`config.mk`:
```
export PLATFORM = ihp-sg13g2
export DESIGN_NAME = mod_counter
export DESIGN_NICKNAME = d
export VERILOG_FILES = /design/src/rtl/mod_counter_pkg.sv /design/src/rtl/mod_counter_next.sv /design/src/rtl/mod_counter.sv
export SDC_FILE = /design/constraint.sdc
export NUM_CORES = 1
export LEC_CHECK = 0
export BUFFER_PORTS_ARGS = -buffer_cell sg13g2_buf_4
export CELL_PAD_IN_SITES_DETAIL_PLACEMENT = 1
export CELL_PAD_IN_SITES_GLOBAL_PLACEMENT = 2
export CORE_MARGIN = 22
export CORE_UTILIZATION = 37
export DETAILED_ROUTE_END_ITERATION = 7
export PLACE_DENSITY = 0.92
export SLEW_MARGIN = 20
export SYNTH_ARGS = -nofsm -noshare
export SYNTH_HDL_FRONTEND = slang
export SYNTH_SLANG_ARGS = --single-unit
```
`constraint.sdc`:
```
create_clock -name clk -period 3.1 [get_ports clk]
set_input_delay 0.155 -clock clk [delete_from_list [all_inputs] [get_ports clk]]
set_output_delay 0.155 -clock clk [all_outputs]
set_load 0.005 [all_outputs]
```
`src/rtl/mod_counter_pkg.sv`:
```
// mod_counter_pkg: terminal-behaviour modes and step clamp shared by the modulo counter.
package mod_counter_pkg;
  typedef enum logic [1:0] {
    MODE_WRAP    = 2'b00,
    MODE_SAT     = 2'b01,
    MODE_ONESHOT = 2'b10
  } mode_t;

  function automatic logic [63:0] eff_step(input logic [63:0] step, input logic [63:0] limit);
    return step > limit ? limit : step;
  endfunction
endpackage

```
`src/rtl/mod_counter_next.sv`:
```
// mod_counter_next: combinational next-count and terminal-event detection for one enabled step.
module mod_counter_next
  import mod_counter_pkg::*;
#(
  parameter int SIZE   = 8,
  parameter int STEP_W = 4
) (
  input  logic [SIZE-1:0]   count,
  input  logic [SIZE-1:0]   modulus,
  input  logic [STEP_W-1:0] step,
  input  logic              up_down,
  input  logic [1:0]        mode,
  output logic [SIZE-1:0]   next_count,
  output logic              terminal
);
  localparam int W = (SIZE > STEP_W ? SIZE : STEP_W) + 1;
  logic [W-1:0] c, m, m1, s, sum, n;
  logic over, wrap;
  // Widened so modulus+1 and count+step never lose a carry.
  always_comb begin
    c          = W'(count);
    m          = W'(modulus);
    m1         = m + W'(1);
    s          = W'(eff_step(64'(step), 64'(m1)));
    sum        = c + s;
    over       = c > m;
    wrap       = mode != MODE_SAT && mode != MODE_ONESHOT;
    terminal   = over || (up_down ? sum > m : c < s);
    n          = !terminal ? (up_down ? sum : c - s)
               : wrap ? (over ? '0 : up_down ? sum - m1 : c + m1 - s)
               : (over || up_down) ? m : '0;
    next_count = SIZE'(n);
  end
endmodule

```
`src/rtl/mod_counter.sv`:
```
// mod_counter: up/down counter with runtime modulus, step and wrap/saturate/one-shot behaviour.
module mod_counter
  import mod_counter_pkg::*;
#(
  parameter int SIZE   = 8,
  parameter int STEP_W = 4
) (
  input  logic              clk,
  input  logic              reset,
  input  logic              enable,
  input  logic              up_down,
  input  logic              clear,
  input  logic              load_en,
  input  logic [SIZE-1:0]   load,
  input  logic [SIZE-1:0]   modulus,
  input  logic [STEP_W-1:0] step,
  input  logic [1:0]        mode,
  output logic [SIZE-1:0]   count,
  output logic              pulse,
  output logic              done
);
  logic [SIZE-1:0] next_count;
  logic terminal, advance;

  mod_counter_next #(.SIZE(SIZE), .STEP_W(STEP_W)) u_next (
    .count(count), .modulus(modulus), .step(step), .up_down(up_down), .mode(mode),
    .next_count(next_count), .terminal(terminal)
  );

  assign advance = enable && step != '0 && !done;

  always_ff @(posedge clk or negedge reset)
    if (!reset) begin
      count <= '0;
      pulse <= 1'b0;
      done  <= 1'b0;
    end else if (clear) begin
      count <= '0;
      pulse <= 1'b0;
      done  <= 1'b0;
    end else if (load_en) begin
      count <= load > modulus ? modulus : load;
      pulse <= 1'b0;
      done  <= 1'b0;
    end else if (advance) begin
      count <= next_count;
      pulse <= terminal;
      done  <= terminal && mode == MODE_ONESHOT;
    end else
      pulse <= 1'b0;
endmodule
```
==> results of run 1 <==
## Yosys cell counts (2+ instances only)
master / n / area (µm²)
mux2_1: 13 / 236
and3_1: 6 / 76.2
nor2b_1: 8 / 72.6
and2_1: 12 / 109
and4_1: 2 / 29.0
nand3b_1: 3 / 38.1
a21oi_1: 50 / 454
nand3_1: 26 / 236
nand4_1: 6 / 65.3
nand2b_1: 18 / 163
nor2_1: 61 / 443
a21oi_2: 8 / 116
o21ai_1: 71 / 644
or2_1: 8 / 72.6
nor3_1: 21 / 191
buf_1: 34 / 247
buf_4: 4 / 58.1
buf_8: 8 / 189
a22oi_1: 14 / 152
nand2_2: 2 / 21.8
or4_1: 8 / 116
buf_2: 2 / 18.1
xnor2_1: 36 / 523
a221oi_1: 22 / 319
nand2_1: 48 / 348
inv_1: 26 / 142
nor4_1: 6 / 65.3
a21o_1: 13 / 165
dfrbpq_1: 10 / 490
or3_1: 6 / 76.2
nor3_2: 2 / 32.7
xor2_1: 10 / 145
## final cells by class
class                           instances  share of cell area, %
Clock buffer                            3                  0.664
Inverter                               27                   2.27
Multi-Input combinational cell        485                   76.1
Sequential cell                        10                   7.46
Timing Repair Buffer                   85                   13.5
## flip-flops by register name, summed over array words and instances, names as in the netlist
signal  flops
count       8
done        1
pulse       1
## kinds of logic after synthesis
logic type / synth area share, %
compound gates: 30.1
xor+xnor: 10.8
buf+inv: 11.4
flops: 7.92
mux: 4.14
simple gates: 35.6
## layer usage
layer   routed length, µm  global-route usage (%)  vias to the layer above
Metal3               7570                    11.1                      100
Metal4                511                       0                        0
Metal5                  0                       0                        -
Metal2               9970                    20.9                     2057
Metal1                  -                       -                     2097
## metrics by stage
step / hold slack, ns / worst slack [ns]
CTS: 0.163 / 0.201
floorplan: 0.252 / 0.503
finish: 0.161 / 0.237
global route: 0.153 / 0.0132
detailed placement: 0.345 / 0.0198
global placement: 0.345 / 0.136
## timing repair
action | CTS | global route
endpoints found under the setup margin | 0 | 6
setup buffers | 0 | 4
resized for setup | 0 | 0
## path summary, 6_finish.rpt
check                                        to  slack (ns)
setup / recovery           count[6]$_DFFE_PN0P_        0.24
hold / removal                  pulse$_DFF_PN0_        0.16
setup reg to reg           count[6]$_DFFE_PN0P_        0.34
hold reg to reg            count[3]$_DFFE_PN0P_        0.40
max in group asynchronous  count[3]$_DFFE_PN0P_        2.61
min in group clk           count[5]$_DFFE_PN0P_        0.20
## critical path: cells and delay by family
family	cells	cell delay [ns]
AOI/OAI and AO/OA	7	1.09
and+or+nand+nor	5	0.69
xor gates and xnor gates	3	0.61
buffers and inverters	3	0.39
## power by group
part           internal (W)  switching [W]  total (W)
Clock             0.0000356      0.0000332  0.0000693
Sequential         0.000192      0.0000177   0.000210
Combinational      0.000275       0.000401   0.000677
==> metrics, run 1 <==
GPL Wtd Cong 0.480; Final Util between 30% and 40%; Hold Fails Final Rpt 0; Die Width 173 µm; clock buffer depth 2; maximum clock frequency 0.349 GHz; Layout Nets 640; CP Cell Sequence buf_4 -> buf_1 -> nand2_1 -> xor2_1 -> xnor2_1 -> or2_1 -> and4_1 -> a21o_1 -> a21oi_1 -> a221oi_1 -> buf_1 -> nor2_1 -> a221oi_1 -> a22oi_1 -> xnor2_1 -> nand3_1 -> a221oi_1 -> a21o_1; clk sink count 10; Worst Path Max Fanout 7; vias in the first global route 4,237; Iteration-0 DRC Markers 281; Vias/cell 6.97; DIE AREA 30,000 µm²; final instance area 6560 µm²; HP Class in2async; GRT overflow 0; final setup fails 0; HPWL after DPL 15.2 mm; Residual DRC 0; initial core utilization 37.3%; CTS H-tree lvls 1; R2R depth 17; Cell Area, Placed around 6500 µm²; Power Total around 0.00096 W; total number of vias 4,254; Die Ht 173 µm; overall routing resource usage 7.71%; dpl cells between 600 and 700; CTS tree built; Top FF cell, synth dfrbpq_1; remaining antenna violation count after routing 0; first-pass GRT wire length 28.0 mm; Critical R2R Launch count[2]$_DFFE_PN0P_; Sum Neg Setup Slack 0 ns; Worst path most repeated cell a221oi_1; Clk pin slew, worst setup/hold paths 0.04 ns; VDD IR-drop max 1.54 mV; DRT Wirelength 18.1 mm; Multi-input gate area 4990 µm²; port bufs 37; WP data arrival 2.93 ns; fin crit period 2.86 ns; Crit Path Category in2reg; synthesized instance count around 570; part of the cycle the worst path needs 92.4%; number of cell rows 34; CP peak stage delay 0.26 ns; fillers 1,371; Setup crit start kind input pin; Power Density approximately 150 nW/µm²; initial antenna violation count 0; largest net degree at the start of global routing 9; Synth cell types 39; WL/cell ~30 µm; MaxCap Viol Count 0; TritonRoute pass-1 iters 4; TritonCTS Buffers 3; Core Area 16,600 µm²; max-fanout violation count 0; Synth Warn # 1; Worst EP required ~3.2 ns; I/O pin total 38; Setup crit start modulus[1]; Static Leak 576 nW; Worst path slowest cell xor2_1; register bit count reported by yosys 10; commonest non-fill, non-tap cell in the layout o21ai_1; Slew Viols, Final 0; register area 490 µm²; register area share after synthesis under 10%; Layout area overhead 6.07%; outcome finished clean; CTS root buf buf_4; Slew @ Worst Pin between 0.3 and 0.4 ns; ant diodes 0; hold_buf cts 0; Final Non-Filler Cells about 600; ratio of cells with drive above 1 in the final layout 9.84%; endpoint class of the critical path flip-flop; Rel. slew slack 86.7%; mapped cell area 6190 µm²; Post-Syn Nets between 500 and 600; Syn Area/Cell 10.8 µm²; clock skew 0.00220 ns; RSZ-0062 raised after global routing false; Well Taps 0; most frequent cells in the layout o21ai_1 (71), nor2_1 (61), a21oi_1 (50); worst-skew pair later-pin latency 0.17 ns
No activity file was read; power rests on OpenSTA's default activity.
==> run 2: changes to the inputs <==
==> constraint.sdc (replaced) <==
create_clock -name clk -period 3.1 [get_ports clk]
set_input_delay 0.31 -clock clk [delete_from_list [all_inputs] [get_ports clk]]
set_output_delay 0.31 -clock clk [all_outputs]
set_load 0.005 [all_outputs]
==> metrics, run 2 (synthesized netlist as in run 1, its figures left out) <==
first-pass GRT wire length 28.6 mm; dpl cells 613; WL/cell 29.2 µm; fin crit period 2.93 ns; overall routing resource usage under 10%; top flop regs count: 8 flops, done: 1 flops, pulse: 1 flops; RR Endpoint count[0]$_DFFE_PN0P_; Die Width 173 µm; I/O pin total 38; Place WS ~0.0022 ns; outcome finished clean; Residual DRC 0; WP data arrival 2.97 ns; HP Class in2async; Static Leak 578 nW; Setup crit start kind input pin; CP Cell Sequence buf_4 -> or4_1 -> a21o_1 -> o21ai_1 -> o21ai_1 -> o21ai_1 -> a221oi_1 -> or4_1 -> a21o_1 -> a221oi_1 -> a21o_1 -> nand4_1 -> nor3_2 -> nor2_2 -> buf_1 -> mux2_1 -> o21ai_1; Layout Nets between 600 and 700; max FFs per register 8; worst-skew pair later-pin latency 0.17 ns; Final Non-Filler Cells a little over 600; Top reg by flops count; CP peak stage delay 0.30 ns; Final Util between 40% and 50%; largest net degree at the start of global routing 9; Sum Neg Setup Slack 0 ns; most frequent cells in the layout o21ai_1 (71), nor2_1 (61), buf_1 (56); DRT Wirelength 18.2 mm; TritonCTS Buffers 3; Die Ht 173 µm; ant diodes 0; CTS H-tree lvls 1; DIE AREA between 30,000 and 40,000 µm²; CTS tree built; Well Taps 0; clock skew 0.00287 ns; clock buffer depth 2; Setup crit start modulus[7]; port bufs 37; Worst path slowest cell or4_1; Worst path most repeated cell o21ai_1; Layout area overhead 7.62%; maximum clock frequency 0.341 GHz; Slew Viols, Final 0; initial antenna violation count 0; commonest non-fill, non-tap cell in the layout o21ai_1; Crit Path Category in2reg; R2R depth 16; Iteration-0 DRC Markers 226; GPL Wtd Cong around 0.48; Rel. slew slack about 87%; TritonRoute pass-1 iters 4; endpoint class of the critical path flip-flop; vias in the first global route approximately 4,300; FF-to-FF setup slack 0.38 ns; ratio of cells with drive above 1 in the final layout approximately a tenth; final setup fails 0; Worst EP required 3.14 ns; Slew @ Worst Pin 0.338 ns; number of cell rows 34; Hold Fails Final Rpt 0; GRT overflow 0; Power Density about 140 nW/µm²; max-fanout violation count 0; total number of vias ~4,300; MaxCap Viol Count 0; Worst Path Max Fanout 8; part of the cycle the worst path needs between 90% and 100%; VDD IR-drop max 2.90 mV; Power Total 0.000958 W; CTS root buf buf_4; Critical R2R Launch count[0]$_DFFE_PN0P_; HPWL after DPL ~15 mm; setup ws final around 0.17 ns; RSZ-0062 raised after global routing false; Vias/cell 6.99; initial core utilization 37.3%; Clk pin slew, worst setup/hold paths 0.04 ns; Core Area 16,600 µm²; remaining antenna violation count after routing 0; clk sink count 10
[run 2: cell count changes in the layout (fill, tap and decap cells not counted)]
cell    previous run  this run
buf_2              2         3
buf_1             46        56
nor3_1            21        19
nor3_2             2         4
[run 2: what timing repair did]
item	in CTS	in global routing
endpoints found under the setup margin	0	9
hold buffers	0	0
setup buffers	0	5
resized for setup	0	3
[run 2: worst max-delay path by stage]
stage                                end  slack (ns)  cells past startpoint
floorplan           count[6]$_DFFE_PN0P_        0.35                     19
global placement    count[7]$_DFFE_PN0P_        0.05                     17
detailed placement  count[0]$_DFFE_PN0P_       0.002                     18
CTS                 count[0]$_DFFE_PN0P_        0.17                     18
global route        count[4]$_DFFE_PN0P_        0.01                     19
finish              count[0]$_DFFE_PN0P_        0.17                     17
[run 2: worst max-delay path, delay by kind of cell]
| kind | cells | cell delay [ns] |
|---|---|---|
| compound gates | 9 | 1.40 |
| buf+inv | 2 | 0.20 |
| simple gates | 5 | 0.90 |
| mux | 1 | 0.15 |
[run 2: routing by layer]
layer | GRT usage, % | wire length (µm) | vias to the layer above
Metal3 | 11.7 | 7650 | 110
Metal1 | - | - | 2129
Metal4 | 0 | 528 | 2
Metal5 | 0 | 13 | -
Metal2 | 20.9 | 9960 | 2097
[run 2: area by class of cell]
| type | count | area [µm²] |
|---|---|---|
| multi-input combinational | 485 | 5010 |
| clock buffer | 3 | 43.5 |
| timing repair buffer | 96 | 971 |
| sequential | 10 | 490 |
| inverter | 27 | 149 |
| fill | 1348 | 9940 |
[run 2: per-stage QoR]
stage                     hold slack (ns)  instance area, µm²
final                               0.347                6660
after global routing                0.341                6660
after CTS                           0.344                6610
after detailed placement            0.374                6560
after global placement              0.363                6560
after floorplan                     0.360                6190
[run 2: power breakdown]
group	internal (W)	switching [W]
Clock	0.0000356	0.0000307
Combinational	0.000282	0.000400
Sequential	0.000192	0.0000171
==> run 3: changes to the inputs <==
ABC_AREA = 1   (was not set)
CORE_UTILIZATION = 35   (was 37)
==> metrics, run 3 <==
I/O pin total 38; Synth Warn # 1; overall routing resource usage 7.04%; fillers around 1,000; Core Area 12,500 µm²; Die Ht 158 µm; clock skew between 0.006 and 0.007 ns; clk sink count 10; Synth area leader nand2_1; Worst EP required 3.15 ns; TritonRoute pass-1 iters 4; register bit count reported by yosys 10; Power Density 175 nW/µm²; Worst path slowest cell buf_2; RSZ-0062 raised after global routing false; commonest non-fill, non-tap cell in the layout nand2_1; Yosys top cell area share 12.3%; MaxCap Viol Count 0; WP data arrival 2.88 ns; mapped cell area 4550 µm²; initial core utilization 36.5%; Die Width between 150 and 200 µm; VDD IR-drop max 1.54 mV; clock buffer depth 2; most frequent cells in the layout nand2_1 (77), inv_1 (49), nand2_2 (47); maximum clock frequency 0.354 GHz; CTS tree built; first-pass GRT wire length 20.2 mm; GPL Wtd Cong between 0.5 and 0.6; CP peak stage delay 0.15 ns; hold_buf cts 0; Layout Nets 516; total number of vias between 2,000 and 3,000; Worst Path Max Fanout 8; Synth area leaders nand2_1 (12%), nand2_2 (11%), dfrbpq_1 (11%); Slew @ Worst Pin 0.271 ns; HPWL after DPL 10.9 mm; top flop regs count: 8 flops, done: 1 flops, pulse: 1 flops; Crit path max-delay family simple AND/OR/NAND/NOR gates; Setup crit start kind input pin; part of the cycle the worst path needs between 90% and 100%; Rel. slew slack 89.2%; ant diodes 0; Iteration-0 DRC Markers ~120; outcome finished clean; max-fanout violation count 0; Layout area overhead 10.4%; number of cell rows 29; Syn Area/Cell 10.3 µm²; setup ws final 0.274 ns; synthesized instance count 444; Synth cell types 33; Residual DRC 0; final setup fails 0; Place WS -0.0407 ns; Crit Path Category in2reg; Hold Fails Final Rpt 0; Final Util 40.3%; Slew Viols, Final 0; Vias/cell 6.08; Power Total slightly below 0.0009 W; TritonCTS Buffers 3; synth cell count leaders nand2_1 (77), inv_1 (49), nand2_2 (47); max FFs per register 8; register area share after synthesis between 10% and 20%; CTS root buf buf_4; WL/cell about 26 µm; Well Taps 0; HP Class in2async; Post-Syn Nets 472; Top reg by flops count; Hold WS roughly 0.33 ns; largest net degree at the start of global routing 9; Clk pin slew, worst setup/hold paths 0.05 ns; port bufs 37; GRT overflow 0; Static Leak 435 nW; initial antenna violation count 0; worst-skew pair later-pin latency 0.17 ns; remaining antenna violation count after routing 0; vias in the first global route 3,188; Top FF cell, synth dfrbpq_1; Worst path most repeated cell nand2_2; DIE AREA 25,000 µm²; fin crit period 2.83 ns; most frequent cell after synthesis nand2_1; buffers and inverters on the worst path 6; endpoint class of the critical path flip-flop; ratio of cells with drive above 1 in the final layout between 20% and 30%; CTS H-tree lvls 1; DRT Wirelength 12.7 mm
[run 3: cell types whose count changed in the layout (fill, tap and decap cells not counted), sizes merged, moves of 18 or more]
cell and delta:
inv +33, nor2 -27, a21oi -18, buf -44, a221oi -18, nand2 +74
o21ai -34
[run 3: what timing repair did]
action                                  CTS  global route
setup buffers                             0             4
endpoints found under the setup margin    0             6
resized for setup                         0             3
[run 3: routing by layer]
metal,GRT usage [%],wire (µm)
Metal5,0,0
Metal4,0,276
Metal3,11.5,5780
Metal2,17.4,6650
[run 3: stage by stage]
stage | instances | cell area [µm²] | setup TNS, ns
after floorplan | 444 | 4550 | 0
after global placement | 479 | 4940 | 0
after detailed placement | 479 | 4940 | -0.133
after CTS | 482 | 4980 | 0
after global routing | 486 | 5030 | 0
final | 486 | 5030 | 0
[run 3: worst paths after layout]
path / from / to / slack (ns) / cells past startpoint
worst max-delay path: modulus[2] / count[1]$_DFFE_PN0P_ / 0.27 / 30
max in group asynchronous: reset / done$_DFFE_PN0P_ / 2.47 / 2
worst min register to register: done$_DFFE_PN0P_ / done$_DFFE_PN0P_ / 0.33 / 2
worst min-delay path: reset / count[6]$_DFFE_PN0P_ / 0.33 / 1
worst max register to register: count[1]$_DFFE_PN0P_ / count[1]$_DFFE_PN0P_ / 0.94 / 17
min in group clk: mode[1] / done$_DFFE_PN0P_ / 0.33 / 3
[run 3: layout make-up]
type	count	area (µm²)	area share, %
clock buffers	3	43.5	0.866
inverters	60	350	6.96
multi-input cells	361	3490	69.4
flip-flops and latches	10	490	9.74
repair buffers	52	655	13.0
[run 3: cells by family (layout without fill, tap and decap cells)]
group | Yosys count | count (layout) | synth area share, %
XOR/XNOR | 35 | 35 | 11.2
AND/OR/NAND/NOR | 226 | 226 | 43.2
flip-flops | 10 | 10 | 10.8
AO/OA/AOI/OAI | 100 | 100 | 22.0
buffers and inverters | 73 | 115 | 12.9
[run 3: power breakdown]
| part | total (W) | internal (W) | switching, W |
|---|---|---|---|
| Sequential | 0.000220 | 0.000199 | 0.0000214 |
| Clock | 0.0000672 | 0.0000356 | 0.0000312 |
| Combinational | 0.000591 | 0.000228 | 0.000363 |
| Total | 0.000879 | 0.000463 | 0.000416 |
